<file path="src/rtl/fetch_queue.sv">
// Instruction fetch front end: owns the fetch PC, issues req/ack word fetches and buffers
// returned words in a prefetch FIFO for decode. Optional FETCH_BYPASS_EN forwards ack data straight to decode.
module fetch_queue #(
   parameter int          DEPTH    = 4,
   parameter logic [31:0] RESET_PC = 32'h0000_0000
) (
   input  logic        clk,
   input  logic        reset,
   output logic        imem_req,
   output logic [31:0] imem_addr,
   input  logic        imem_ack,
   input  logic [31:0] imem_rdata,
   output logic        out_valid,
   output logic [31:0] out_instr,
   output logic [31:0] out_pc,
   input  logic        out_ready,
   input  logic        redirect,
   input  logic [31:0] redirect_pc
);

   localparam int PTR_W = $clog2(DEPTH);
   localparam int CNT_W = PTR_W + 1;

   typedef enum logic [1:0] {S_IDLE, S_WAIT, S_DROP} state_t;

   state_t             state;
   logic [31:0]        fetch_pc;
   logic [PTR_W-1:0]   wr_ptr;
   logic [PTR_W-1:0]   rd_ptr;
   logic [CNT_W-1:0]   count;
   logic [31:0]        fifo_instr_p1 [DEPTH];
   logic [31:0]        fifo_pc_p1    [DEPTH];

   logic               ack_v;
   logic               fifo_empty;
   logic               bypass;
   logic               push;
   logic               pop;
   logic [CNT_W-1:0]   count_nxt;
   logic               slot_free_nxt;
   logic [31:0]        redirect_pc_al;
   logic [31:0]        fetch_pc_inc;

   always_comb begin
      ack_v          = imem_req & imem_ack;
      fifo_empty     = (count == '0);
      redirect_pc_al = redirect_pc & ~32'h3;
      fetch_pc_inc   = fetch_pc + 32'd4;
      bypass         = 1'b0;
      out_valid      = ~fifo_empty;
      out_instr      = fifo_empty ? '0 : fifo_instr_p1[rd_ptr];
      out_pc         = fifo_empty ? '0 : fifo_pc_p1[rd_ptr];
`ifdef FETCH_BYPASS_EN
      // Empty queue: the returning word goes to decode in the ack cycle.
      bypass = (state == S_WAIT) & ack_v & fifo_empty & ~redirect;
      if (bypass) begin
         out_valid = 1'b1;
         out_instr = imem_rdata;
         out_pc    = fetch_pc;
      end
`endif
      pop           = ~fifo_empty & out_ready & ~redirect;
      push          = (state == S_WAIT) & ack_v & ~redirect & ~(bypass & out_ready);
      count_nxt     = count + CNT_W'(push) - CNT_W'(pop);
      slot_free_nxt = (count_nxt < CNT_W'(DEPTH));
   end

   // Control stage: fetch state, request port and queue bookkeeping
   always_ff @(posedge clk or posedge reset) begin
      if (reset) begin
         state     <= S_IDLE;
         imem_req  <= 1'b0;
         imem_addr <= RESET_PC;
         fetch_pc  <= RESET_PC;
         count     <= '0;
         wr_ptr    <= '0;
         rd_ptr    <= '0;
      end else if (redirect) begin
         fetch_pc <= redirect_pc_al;
         count    <= '0;
         wr_ptr   <= '0;
         rd_ptr   <= '0;
         // A request still in flight must be absorbed before the new target is issued.
         if (imem_req && !imem_ack) begin
            state <= S_DROP;
         end else begin
            state     <= S_WAIT;
            imem_req  <= 1'b1;
            imem_addr <= redirect_pc_al;
         end
      end else begin
         count <= count_nxt;
         if (push) wr_ptr <= wr_ptr + PTR_W'(1);
         if (pop)  rd_ptr <= rd_ptr + PTR_W'(1);
         case (state)
            S_IDLE: begin
               if (count < CNT_W'(DEPTH)) begin
                  state     <= S_WAIT;
                  imem_req  <= 1'b1;
                  imem_addr <= fetch_pc;
               end
            end
            S_WAIT: begin
               if (ack_v) begin
                  fetch_pc <= fetch_pc_inc;
                  if (slot_free_nxt) begin
                     imem_addr <= fetch_pc_inc;
                  end else begin
                     state    <= S_IDLE;
                     imem_req <= 1'b0;
                  end
               end
            end
            S_DROP: begin
               if (ack_v) begin
                  state     <= S_WAIT;
                  imem_addr <= fetch_pc;
               end
            end
            default: begin
               state    <= S_IDLE;
               imem_req <= 1'b0;
            end
         endcase
      end
   end

   // Data stage: queue storage, written one cycle after ack
   always_ff @(posedge clk) begin
      if (push) begin
         fifo_instr_p1[wr_ptr] <= imem_rdata;
         fifo_pc_p1[wr_ptr]    <= fetch_pc;
      end
   end

endmodule

</file>
<file path="config.mk">
export PLATFORM = ihp-sg13g2
export DESIGN_NAME = fetch_queue
export DESIGN_NICKNAME = d
export VERILOG_FILES = /design/src/rtl/fetch_queue.sv
export SDC_FILE = /design/constraint.sdc
export NUM_CORES = 1
export LEC_CHECK = 0
export ABC_CLOCK_PERIOD_IN_PS = 2550
export BUFFER_PORTS_ARGS = -buffer_cell sg13g2_buf_2
export CAP_MARGIN = 25
export CORE_MARGIN = 35
export CORE_UTILIZATION = 64
export CTS_BUF_LIST = sg13g2_buf_4 sg13g2_buf_8
export CTS_CLUSTER_SIZE = 5
export DETAILED_ROUTE_END_ITERATION = 10
export GPL_TIMING_DRIVEN = 0
export PLACE_DENSITY = 0.9
export SLEW_MARGIN = 25
export SYNTH_ARGS = -nofsm -noshare
export SYNTH_HDL_FRONTEND = slang
export SYNTH_SLANG_ARGS = --single-unit
export TNS_END_PERCENT = 10
</file>
<file path="constraint.sdc">
create_clock -name clk -period 2.55 [get_ports clk]
set_clock_uncertainty 0.1 [all_clocks]
set_input_delay 0.1275 -clock clk [delete_from_list [all_inputs] [get_ports clk]]
set_output_delay 0.1275 -clock clk [all_outputs]
set_load 0.02 [all_outputs]
</file>
# --- Yosys cells after proc, flatten, opt, wreduce, memory -nomap -nowiden ---
# Memories as Yosys holds them, arrays and structs flattened.
# Index checks and enable logic that the tools add are counted.
word_totals:
  n_memories: 2
  rom_bits: 0
  latch_bits: 0
  ff_bits: 74
  wordCells: 77
  ram_bits: 256
classes:
  shifts: 0
  reduce_logical: 13
  order_cmp: 2
  n_mux: 32
  n_mul: 0
  bitwise: 7
  n_div: 0
  n_addsub: 5
  n_eq_ne: 9
mem_list:
  columns: ["name", "depth", "width", "read_ports", "rd_clocked_by_memory_dff", "write_ports", "line", "source"]
  rows:
  - ["fifo_instr_p1", 4, 32, 1, 0, 1, "31", "logic [31:0] fifo_instr_p1 [DEPTH];"]
  - ["fifo_pc_p1", 4, 32, 1, 0, 1, "32", "logic [31:0] fifo_pc_p1 [DEPTH];"]
ops:
  columns: ["op", "count"]
  rows:
  - ["two-way mux 32 bit", 11]
  - ["case mux 32 bit (3 select lines)", 1]
  - ["adder 32 x 3 -> 32 bit (second input constant)", 1]
  - ["two-way mux 2 bit", 10]
  - ["inequality test 3 bit (second input constant)", 5]
  - ["nonzero test 2 bit", 4]
  - ["two-way mux 1 bit", 7]
  - ["less-than comparator 3 bit (second input constant)", 2]
  - ["case mux 2 bit (3 select lines)", 1]
  - ["AND reduction 6 bit", 1]
  - ["bitwise AND 1 bit", 5]
  - ["AND reduction 5 bit", 1]
  - ["adder 2 x 1 -> 2 bit (second input constant)", 2]
  - ["inequality test 2 bit (second input constant)", 2]
  - ["AND reduction 4 bit", 1]
  - ["nonzero test 4 bit", 1]
  - ["adder 3 x 1 -> 3 bit", 1]
  - ["logical NOT 3 bit", 1]
  - ["two-way mux 3 bit", 1]
  - ["case mux 1 bit (3 select lines)", 1]
  - ["subtractor 3 x 1 -> 3 bit", 1]
  - ["== test 2 x 1 -> 1 bit (second input constant)", 1]
  - ["== test 2 bit (second input constant)", 1]
  - ["logical NOT 2 bit", 1]
  - ["other kinds (4)", 5]

# --- Longest topological paths before layout ---
# Gate-level depths: netlist of the first run.
logic_depth:
  word_depth: 10
  depth_mapped: 11
  mapped_depth_nobuf: 6

# --- Least setup slack after synthesis of the first run ---
# No wires, ideal clock.
synth_path:
  path_type: "register to register"
  start: "reg imem_req"
  end: "reg imem_addr[1]"
  arrival_time_ns: 1.290
  n_path_buf: 6
  path_stages_with_launch: 12
  t_required_ns: 2.333
  synth_period_minus_slack_ns: 1.507
  path_slack_ns: 1.043
  setup_time_ns: 0.117
  cell_sequence: "dfrbpq_1 -> buf_2 -> and2_1 -> buf_2 -> and2_1 -> buf_4 -> o21ai_1 -> a221oi_1 -> buf_4 -> buf_8 -> buf_8 -> and2_1"
synth_between:
  elab_chain_len: 8
  elab_cells_between_ends: 12
  cone_classes: "2 x add/sub; 1 x order compare; 4 x eq/ne; 3 x bitwise; 2 x reduce/logical"
synth_rtl:
  columns: ["item", "line", "source"]
  rows:
  - ["start, declared", "9", "output logic imem_req,"]
  - ["start signal, assigned", "72", "imem_req <= 1'b0;"]
  - ["start signal, assigned", "88", "imem_req <= 1'b1;"]
  - ["start signal, assigned", "99", "imem_req <= 1'b1;"]
  - ["bitwise AND 1 bit", "45", "ack_v = imem_req & imem_ack;"]
  - ["bitwise AND 1 bit (2 in series)", "63", "push = (state == S_WAIT) & ack_v & ~redirect & ~(bypass & out_ready);"]
  - ["adder 3 x 1 -> 3 bit", "64", "count_nxt = count + CNT_W'(push) - CNT_W'(pop);"]
  - ["subtractor 3 x 1 -> 3 bit", "64", null]
  - ["less-than comparator 3 bit", "65", "slot_free_nxt = (count_nxt < CNT_W'(DEPTH));"]
  - ["inequality test 3 bit (no line)", null, null]
  - ["AND reduction 6 bit (no line) (*)", null, null]
  - ["end signal, assigned", "89", "imem_addr <= redirect_pc_al;"]
  - ["end signal, assigned", "100", "imem_addr <= fetch_pc;"]
  - ["end signal, assigned", "107", "imem_addr <= fetch_pc_inc;"]
  - ["end, declared", "10", "output logic [31:0] imem_addr,"]
# Every way passes the cells marked *; elsewhere a longest branch is shown, timed or not.
# A chain may end at the register's enable or synchronous reset.

# --- Final worst setup path of the first run ---
layout_path:
  start: "reg state[0]"
  end: "reg imem_addr[3]"
layout_between:
  elab_chain_len: 8
  elab_cells_between_ends: 16
  cone_classes: "2 x add/sub; 1 x order compare; 6 x eq/ne; 2 x mux; 2 x bitwise; 3 x reduce/logical"
layout_rtl:
  columns: ["item", "line", "source"]
  rows:
  - ["start, declared", "26", "state_t state;"]
  - ["start signal, assigned", "71", "state <= S_IDLE;"]
  - ["start signal, assigned", "85", "state <= S_DROP;"]
  - ["start signal, assigned", "87", "state <= S_WAIT;"]
  - ["== test 2 x 1 -> 1 bit", "63, 95", null]
  - ["bitwise AND 1 bit (2 in series)", "63", null]
  - ["adder 3 x 1 -> 3 bit", "64", null]
  - ["subtractor 3 x 1 -> 3 bit", "64", null]
  - ["less-than comparator 3 bit", "65", null]
  - ["inequality test 3 bit (no line)", null, null]
  - ["AND reduction 6 bit (no line)", null, null]
# Several ways; a longest one is shown, not always the timed one.

==> impl_metrics.csv, run 1 <==
group,metric,value,unit
setup_path,slowest_stage,"dfrbpq_1",
final_layout,fin_util,0.821,
final_layout,fin_area,0.0351,mm2
outcome,failed_checks,"fanout limit",
synth,synthCells,1198,
final_layout,diodes,0,
synth,synthMostInstantiatedCell,"dfrbpq_1",
cts,ctsHtreeMaxLevel,4,
global_route,grt_max_degree,17,
timing,maxSlewHeadroom,0.807,
synth,yosysWarningCount,1,
synth,synth_comb_area_leader,"multiplexers",
setup_path,crit_path_end_kind,"register",
place,gp_congestion,0.534,
setup_path,critPathRequiredTime,2650,ps
final_layout,fin_nets,1917,
final_layout,finalNonFillerCells,1847,
worst_hold_path,holdCritStartpoint,"out_ready",
place,io_buffers,160,
global_route,grt_overflow,0,
cts,cts_tree,"built",
cts,cts_buffers,81,
setup_path,path_cells,"buf_8 -> buf_1 -> nor2b_1 -> buf_2 -> and2_1 -> buf_4 -> buf_1 -> o21ai_1 -> a221oi_1 -> buf_4 -> buf_8 -> buf_2 -> buf_8 -> buf_2 -> o21ai_1",
synth,ys_ff_latch,319,
setup_path,worstReg2RegEnd,"imem_addr[3]",
global_route,grt_pass1_vias,12000,
worst_hold_path,holdCritPathClass,"in -> reg",
setup_path,reg2reg_from,"state[0]",
power,ir_worst_vdd,7.95,mV
timing,post-route-period-util,0.944,
synth,synth_compound_area_frac,0.0336,
synth,synth_ff_type,"dfrbpq_1",
power,power_per_cell_area,479,mW/mm2
final_layout,regArea,0.0156,mm2
detailed_routing,routed_wl,65.7,mm
cts,clockBufferDepth,3,
global_route,grt_first_pass_wirelength,95.9,mm
timing,finalSetupTns,0,ps
global_route,grt_use_metal2,0.279,
timing,setup_viol,0,
timing,holdWs,55.8,ps
timing,hold_viol_final,0,
global_route,antenna_found_initial,0,
synth,yosysTopAreaCell,"dfrbpq_1",
final_layout,fillCellCount,1404,
timing,final.min_clock_period,2410,ps
global_route,top_usage_layer,"Metal2",
cts,postCtsSetupBuffers,0,
synth,synth_area,0.0282,mm2
die,taps,0,
die,chipWidth,280,um
setup_path,slowest_delay,190,ps
global_route,gr-usage-metal3,0.160,
detailed_routing,num_vias,11500,
setup_path,ff2ff_setup_slack,140,ps
place,place_inst,1702,
detailed_routing,detail_route.wl_per_cell,35.6,um
synth,synth_xor_area_frac,0.0299,
setup_path,worstSetupEndpoint,"imem_addr[3]",
synth,synth_area_leaders,"dfrbpq_1, mux2_1, mux4_1, and2_1, o21ai_1",
synth,synth_top_area_share,0.555,
global_route,grt_usage,0.108,
final_layout,areaGrowthSynthToFinish,24.5,%
detailed_routing,drc_errors,0,
cts,clock-sinks,319,
die,num_io_pins,167,
synth,synthSimpleGateAreaFrac,0.0838,
place,hpwlAfterDp,47.4,mm
timing,final_max_slew_viol_count,0,
power,p_leak,777,nW
final_layout,drive_gt1_frac,0.170,
final_layout,multi_input_area,0.0112,mm2
die,start_util,0.659,
synth,synth_seq_area_share,0.555,
setup_path,startpoint_type,"register",
setup_path,crit_type,"reg -> reg",
global_route,grt_use_metal4,0.00593,
detailed_routing,vias_per_cell,6.24,
timing,drv_fanout,1,
outcome,status,"complete, but fails checks",
cts,clockRootBuffer,"buf_8",
detailed_routing,drtAntennaViolNets,0,
die,fp-row-count,54,
flow_run,cap_violations,0,
die,core-area,0.0427,mm2
detailed_routing,drt-pass1-iter-count,4,
synth,synth_cell_type_count,34,
setup_path,cp.arrival,2500,ps
cts,clk_latency,320,ps
synth,syn_area_per_cell,23.5,um2
timing,fmax,415,MHz
synth,synth_common_cells,"dfrbpq_1, mux2_1, and2_1, o21ai_1",
place,place_area,0.0321,mm2
synth,synth_mux_area_frac,0.250,
cts,path_clk_slew,30,ps
die,die_y,280,um
setup_path,startpoint,"state[0]",
detailed_routing,drt_iter0_markers,716,
setup_path,r2r_cells,15,
die,die_area,0.0783,mm2
setup_path,crit_path_max_fanout,8,
timing,worst_pin_slew,484,ps
timing,grt_setup_unrepaired,"no",
-- cells by family after synthesis --
logic type / count (synthesis)
xor gates and xnor gates: 58
buffers and inverters: 139
other: 2
muxes: 319
and+or+nand+nor: 262
AOI/OAI and AO/OA: 99
DFF: 319
-- per-stage QoR --
| stage | total power (W) | setup slack [ps] |
|---|---|---|
| floorplan | 0.0116 | 877 |
| global placement | 0.0126 | 305 |
| detailed placement | 0.0129 | 29.1 |
| CTS | 0.0167 | 21.1 |
| global route | 0.0173 | 42.8 |
| finish | 0.0168 | 143 |
-- what timing repair did --
action / in CTS / in global routing
hold buffers: 63 / 0
endpoints found under the setup margin: 0 / 8
resized for setup: 0 / 2
hold endpoints to repair: 183 / 0
-- how the worst min path moves through the flow --
stage / end / slack [ps] / cells past startpoint
after CTS: rd_ptr[1] / 30 / 4
after global placement: imem_addr[16] / 170 / 2
final: rd_ptr[1] / 60 / 4
after detailed placement: imem_addr[11] / 180 / 2
after global routing: rd_ptr[1] / 60 / 4
after floorplan: fetch_pc[31] / 140 / 2
-- sequential cells by signal, summed over array words and instances (netlist names) --
name,count
count,3
fetch_pc,30
fifo_instr_p1,128
fifo_pc_p1,120
imem_addr,31
imem_req,1
rd_ptr,2
state,2
wr_ptr,2
-- layer usage --
| metal | wire [um] | up-vias |
|---|---|---|
| Metal1 | - | 5587 |
| Metal4 | 3350 | 8 |
| Metal3 | 27100 | 426 |
| Metal5 | 99 | - |
| Metal2 | 35200 | 5500 |
-- worst max-delay path, delay by kind of cell (launching register included) --
kind                   cells  cell delay [ps]
flip-flops                 1              190
AND/OR/NAND/NOR            2              260
buffers and inverters     10             1350
AO/OA/AOI/OAI              3              380
-- power by group --
group | total (W) | switching (W) | internal, W
Sequential | 0.00921 | 0.000519 | 0.00869
Combinational | 0.00377 | 0.00177 | 0.00200
Clock | 0.00380 | 0.00147 | 0.00233
-- area by class of cell --
type,instances,area share
sequential,319,0.446
multi-input combinational,738,0.319
timing repair buffer,319,0.0907
clock buffer,81,0.0545
tie,250,0.0518
buffer,123,0.0358
inverter,16,0.00248
clock inverter,1,0.000155
-- cells in the final DEF (no fill, tap or decap), types with 3 or more instances in the layout --
cell type,synthesis,routed
a21o_1,5,5
a21oi_1,20,20
a221oi_1,5,5
and2_1,74,74
and3_1,3,3
and3_2,4,4
and4_1,4,4
buf_1,62,156
buf_2,28,190
buf_4,25,25
buf_8,8,89
dfrbpq_1,319,319
dlygate4sd3_1,0,63
inv_1,16,17
mux2_1,257,257
mux4_1,62,62
nand2_1,54,54
nand2b_1,22,22
nand3_1,18,18
nand4_1,17,17
nor2_1,34,34
nor2b_1,9,9
nor3_1,10,10
nor3_2,3,3
o21ai_1,67,67
or2_1,3,3
tiehi,1,248
xnor2_1,39,39
xor2_1,19,19
No activity file was read; power rests on OpenSTA's default activity.
==> run 2, diff against run 1 <==
SETUP_SLACK_MARGIN = 0.2   (was not set)
==> impl_metrics.csv, run 2 (synthesized netlist as in run 1, its figures left out) <==
group,metric,value,unit
outcome,status,"complete, but fails checks",
outcome,failed_checks,"fanout limit",
cts,cts_tree,"built",
detailed_routing,routed_wl,65.4,mm
place,gp_congestion,0.534,
cts,path_clk_slew,20,ps
die,taps,0,
final_layout,fin_area,0.0351,mm2
setup_path,startpoint_type,"register",
detailed_routing,num_vias,11500,
die,fp-row-count,54,
setup_path,reg2reg_from,"state[0]",
cts,cts_buffers,81,
timing,final_max_slew_viol_count,0,
timing,finalSetupTns,0,ps
cts,clockRootBuffer,"buf_8",
final_layout,largest_reg_flops,128,
timing,post-route-period-util,0.928,
setup_path,path_cells,"buf_1 -> buf_1 -> buf_1 -> buf_1 -> mux4_1 -> and2_1 -> buf_2",
setup_path,slowest_delay,420,ps
flow_run,cap_violations,0,
setup_path,cp_num_buf_inv,5,
detailed_routing,vias_per_cell,6.20,
detailed_routing,detail_route.wl_per_cell,35.4,um
final_layout,drive_gt1_frac,0.171,
power,ir_worst_vdd,5.88,mV
setup_path,r2r_cells,15,
timing,grt_setup_unrepaired,"yes",
timing,worst_pin_slew,467,ps
detailed_routing,drc_errors,0,
worst_hold_path,holdPathStages,4,
place,place_area,0.0321,mm2
setup_path,crit_type,"reg -> out",
setup_path,critPathRequiredTime,2320,ps
timing,hold_viol_final,0,
timing,fin_ws,184,ps
timing,setup_viol,0,
die,die_y,280,um
power,power_per_cell_area,478,mW/mm2
power,p_leak,780,nW
global_route,grt_first_pass_wirelength,95.6,mm
place,io_buffers,160,
setup_path,worstSetupEndpoint,"out_pc[12]",
final_layout,areaGrowthSynthToFinish,24.5,%
die,num_io_pins,167,
final_layout,top_register,"fifo_instr_p1",
cts,postCtsSetupBuffers,0,
power,power,0.0168,W
global_route,grt_max_degree,17,
global_route,antenna_found_initial,0,
cts,clock-sinks,319,
detailed_routing,drt_iter0_markers,793,
setup_path,crit_path_max_fanout,8,
final_layout,fin_util,0.821,
setup_path,ff2ff_setup_slack,200,ps
setup_path,cp.arrival,2140,ps
timing,final.min_clock_period,2370,ps
die,start_util,0.659,
cts,clk_latency,330,ps
worst_hold_path,holdCritPathClass,"in -> reg",
setup_path,path_common_cell,"buf_1",
final_layout,diodes,0,
setup_path,slowest_stage,"buf_1",
setup_path,path_delay_family,"buffers and inverters",
timing,fmax,423,MHz
setup_path,crit_path_end_kind,"output pin",
final_layout,fin_nets,1917,
die,chipWidth,280,um
global_route,grt_overflow,0,
place,dp_slack,29.1,ps
timing,drv_fanout,1,
place,hpwlAfterDp,47.4,mm
setup_path,cp.depth,7,
setup_path,startpoint,"rd_ptr[0]",
detailed_routing,drt-pass1-iter-count,5,
timing,maxSlewHeadroom,0.814,
setup_path,worstReg2RegEnd,"imem_addr[3]",
global_route,grt_usage,0.108,
final_layout,mostFrequentLayoutCells,"dfrbpq_1, mux2_1, tiehi",
final_layout,reg_top3,"fifo_instr_p1 x128, fifo_pc_p1 x120, imem_addr x31",
die,die_area,0.0783,mm2
global_route,grt_pass1_vias,12000,
final_layout,layout_commonest_cell,"dfrbpq_1",
die,core-area,0.0427,mm2
cts,ctsHtreeMaxLevel,4,
detailed_routing,drtAntennaViolNets,0,
cts,clockBufferDepth,3,
run 2: changes by cell type in the layout (fill, tap and decap cells not counted):
cell	change
buf_2	+2
buf_1	-2
run 2: worst min-delay path by stage:
stage                    startpoint            end  slack [ps]
floorplan           redirect_pc[31]   fetch_pc[31]         140
global placement      imem_addr[16]  imem_addr[16]         170
detailed placement    imem_addr[11]  imem_addr[11]         180
CTS                       out_ready      rd_ptr[1]          30
global route              out_ready      rd_ptr[1]          60
finish                    out_ready      rd_ptr[1]          60
run 2: stage by stage:
| stage | std cells | hold slack (ps) |
|---|---|---|
| global route | 1847 | 57.2 |
| finish | 1847 | 60.7 |
| global placement | 1606 | 172 |
| detailed placement | 1702 | 177 |
| CTS | 1847 | 30.9 |
| floorplan | 1446 | 139 |
run 2: worst reg2reg max path, stage by stage, from the launching register on:
cell and delay [ps]:
dfrbpq_1 190, buf_8 70, buf_1 150, nor2b_1 140
buf_2 130, and2_1 110, buf_4 90, buf_1 180
o21ai_1 110, a221oi_1 170, buf_4 180, buf_8 90
buf_2 170, buf_8 120, buf_2 140, o21ai_1 100
run 2: final cells by class:
type,count,area (um2)
flip-flops and latches,319,15600
multi-input cells,738,11200
fillers,1392,7660
repair buffers,319,3180
clock buffers,81,1910
tie cells,250,1810
plain buffers,123,1260
inverters,16,87.1
clock inverters,1,5.44
run 2: power by group:
group / internal, W / switching (W) / total (W)
combinational: 0.00200 / 0.00176 / 0.00377
sequential: 0.00869 / 0.000518 / 0.00921
clock: 0.00233 / 0.00146 / 0.00379
run 2: layer usage:
metal   share of wire  wire (um)  vias to the layer above  GRT usage
Metal5              0          0                        -          0
Metal4          0.055       3600                        0    0.00631
Metal3           0.41      27100                      448      0.160
Metal2           0.53      34700                     5417      0.278
Metal1              -          -                     5589          -
run 2: timing repair:
item / in CTS / in global routing
gates cloned: 0 / 0
gates resized for setup: 2 / 2
endpoints found under the setup margin: 20 / 75
hold buffers: 63 / 0
hold endpoints to repair: 183 / 0
==> run 3, diff against run 2 <==
ABC_CLOCK_PERIOD_IN_PS = 2700   (was 2550)
CORE_UTILIZATION = 60   (was 64)
PLACE_DENSITY = 0.85   (was 0.9)
clock period = 2.7 ns   (was 2.55 ns; I/O delays follow)
==> impl_metrics.csv, run 3 (synthesized netlist as in run 1, its figures left out) <==
group,metric,value,unit
outcome,status,"complete, but fails checks",
place,place_area,0.0321,mm2
timing,hold_viol_final,0,
final_layout,fillCellCount,1702,
die,die_area,0.0822,mm2
cts,postCtsSetupBuffers,0,
place,hpwlAfterDp,46.7,mm
detailed_routing,drc_errors,0,
worst_hold_path,holdCritStartpoint,"out_ready",
die,core-area,0.0458,mm2
cts,cts_tree,"built",
place,gp_congestion,0.531,
detailed_routing,drt-pass1-iter-count,5,
die,taps,0,
setup_path,critPathRequiredTime,2470,ps
final_layout,drive_gt1_frac,0.171,
setup_path,crit_path_max_fanout,8,
timing,worst_pin_slew,447,ps
timing,setup_viol,0,
setup_path,crit_path_end_kind,"output pin",
worst_hold_path,holdCritPathClass,"in -> reg",
detailed_routing,wl_metal2,33.1,mm
power,p_leak,962,nW
timing,maxSlewHeadroom,0.822,
timing,final_max_slew_viol_count,0,
timing,post-route-period-util,0.901,
detailed_routing,num_vias,11200,
global_route,grt_overflow,0,
power,power_per_cell_area,449,mW/mm2
timing,final.min_clock_period,2430,ps
cts,clockBufferDepth,3,
setup_path,worstReg2RegEnd,"imem_addr[3]",
setup_path,ff2ff_setup_slack,390,ps
setup_path,r2r_cells,15,
flow_run,cap_violations,0,
final_layout,largest_reg_flops,128,
die,fp-row-count,56,
final_layout,diodes,0,
place,io_buffers,160,
setup_path,reg2reg_from,"state[0]",
timing,drv_fanout,1,
final_layout,fin_util,0.765,
setup_path,cp.arrival,2200,ps
power,ir_worst_vdd,6.32,mV
global_route,antenna_found_initial,0,
global_route,grt_usage,0.0986,
die,chipWidth,287,um
detailed_routing,dr_wl_metal4,2.53,mm
final_layout,layout_commonest_cell,"dfrbpq_1",
detailed_routing,drtAntennaViolNets,0,
cts,ctsHtreeMaxLevel,4,
detailed_routing,vias_per_cell,6.07,
cts,path_clk_slew,30,ps
timing,grt_setup_unrepaired,"yes",
power,power,0.0158,W
final_layout,areaGrowthSynthToFinish,24.5,%
final_layout,reg_top3,"fifo_instr_p1 x128, fifo_pc_p1 x120, imem_addr x31",
global_route,grt_pass1_vias,11700,
die,start_util,0.614,
die,num_io_pins,167,
die,die_y,287,um
worst_hold_path,min_to,"rd_ptr[1]",
cts,clk_latency,320,ps
detailed_routing,drt_iter0_markers,560,
timing,finalSetupTns,0,ps
outcome,failed_checks,"fanout limit",
cts,clock-sinks,319,
final_layout,fin_nets,1918,
detailed_routing,routed_wl,62.8,mm
detailed_routing,wl_metal3,27.0,mm
global_route,grt_first_pass_wirelength,92.1,mm
final_layout,mostFrequentLayoutCells,"dfrbpq_1, mux2_1, tiehi",
global_route,grt_max_degree,17,
timing,fmax,411,MHz
final_layout,top_register,"fifo_instr_p1",
final_layout,fin_area,0.0351,mm2
detailed_routing,detail_route.wl_per_cell,34.0,um
setup_path,startpoint_type,"register",
setup_path,crit_type,"reg -> out",
cts,cts_buffers,81,
worst_hold_path,holdPathStages,4,
cts,clockRootBuffer,"buf_8",
[run 3: cell type report]
| type | count | area, um2 | area share |
|---|---|---|---|
| Sequential cell | 319 | 15600 | 0.446 |
| Multi-Input combinational cell | 738 | 11200 | 0.319 |
| Timing Repair Buffer | 320 | 3190 | 0.0910 |
| Clock buffer | 81 | 1910 | 0.0545 |
| Tie cell | 250 | 1810 | 0.0517 |
| Buffer | 123 | 1260 | 0.0358 |
| Inverter | 16 | 87.1 | 0.00248 |
| Clock inverter | 1 | 5.44 | 0.000155 |
[run 3: worst max path at each step]
stage	endpoint	start	depth (start not counted)
after global placement	imem_req	reset	2
after global routing	out_instr[25]	rd_ptr[0]	7
after detailed placement	imem_addr[1]	state[0]	15
after floorplan	count[0]	reset	1
final	out_instr[25]	rd_ptr[0]	7
after CTS	imem_addr[1]	state[0]	15
[run 3: timing repair]
item,4_1_cts,5_1_grt
hold endpoints to repair,175,0
setup endpoints to repair,8,23
hold buffers,63,0
gates resized for setup,1,3
[run 3: worst max-delay path, stage by stage (launching register included)]
cell,delay [ps]
dfrbpq_1,170
buf_1,140
buf_1,340
buf_1,270
buf_1,400
mux4_1,360
and2_1,100
buf_2,100
[run 3: per-layer routing]
metal / vias to the layer above / track usage / part of all wire
Metal3: 310 / 0.152 / 0.43
Metal1: 5591 / - / -
Metal4: 6 / 0.00511 / 0.040
Metal2: 5302 / 0.247 / 0.53
Metal5: - / 0 / 0.0012
[run 3: report_power, final]
group	internal [W]	switching, W	total [W]
combinational	0.00189	0.00162	0.00352
clock	0.00220	0.00137	0.00357
sequential	0.00821	0.000465	0.00867
[run 3: through the flow]
step | instances | worst slack (ps) | hold slack [ps]
floorplan | 1446 | 1020 | 147
global placement | 1606 | 421 | 171
detailed placement | 1703 | 146 | 177
CTS | 1848 | 253 | 13.1
global route | 1848 | 166 | 44.1
finish | 1848 | 268 | 35.3
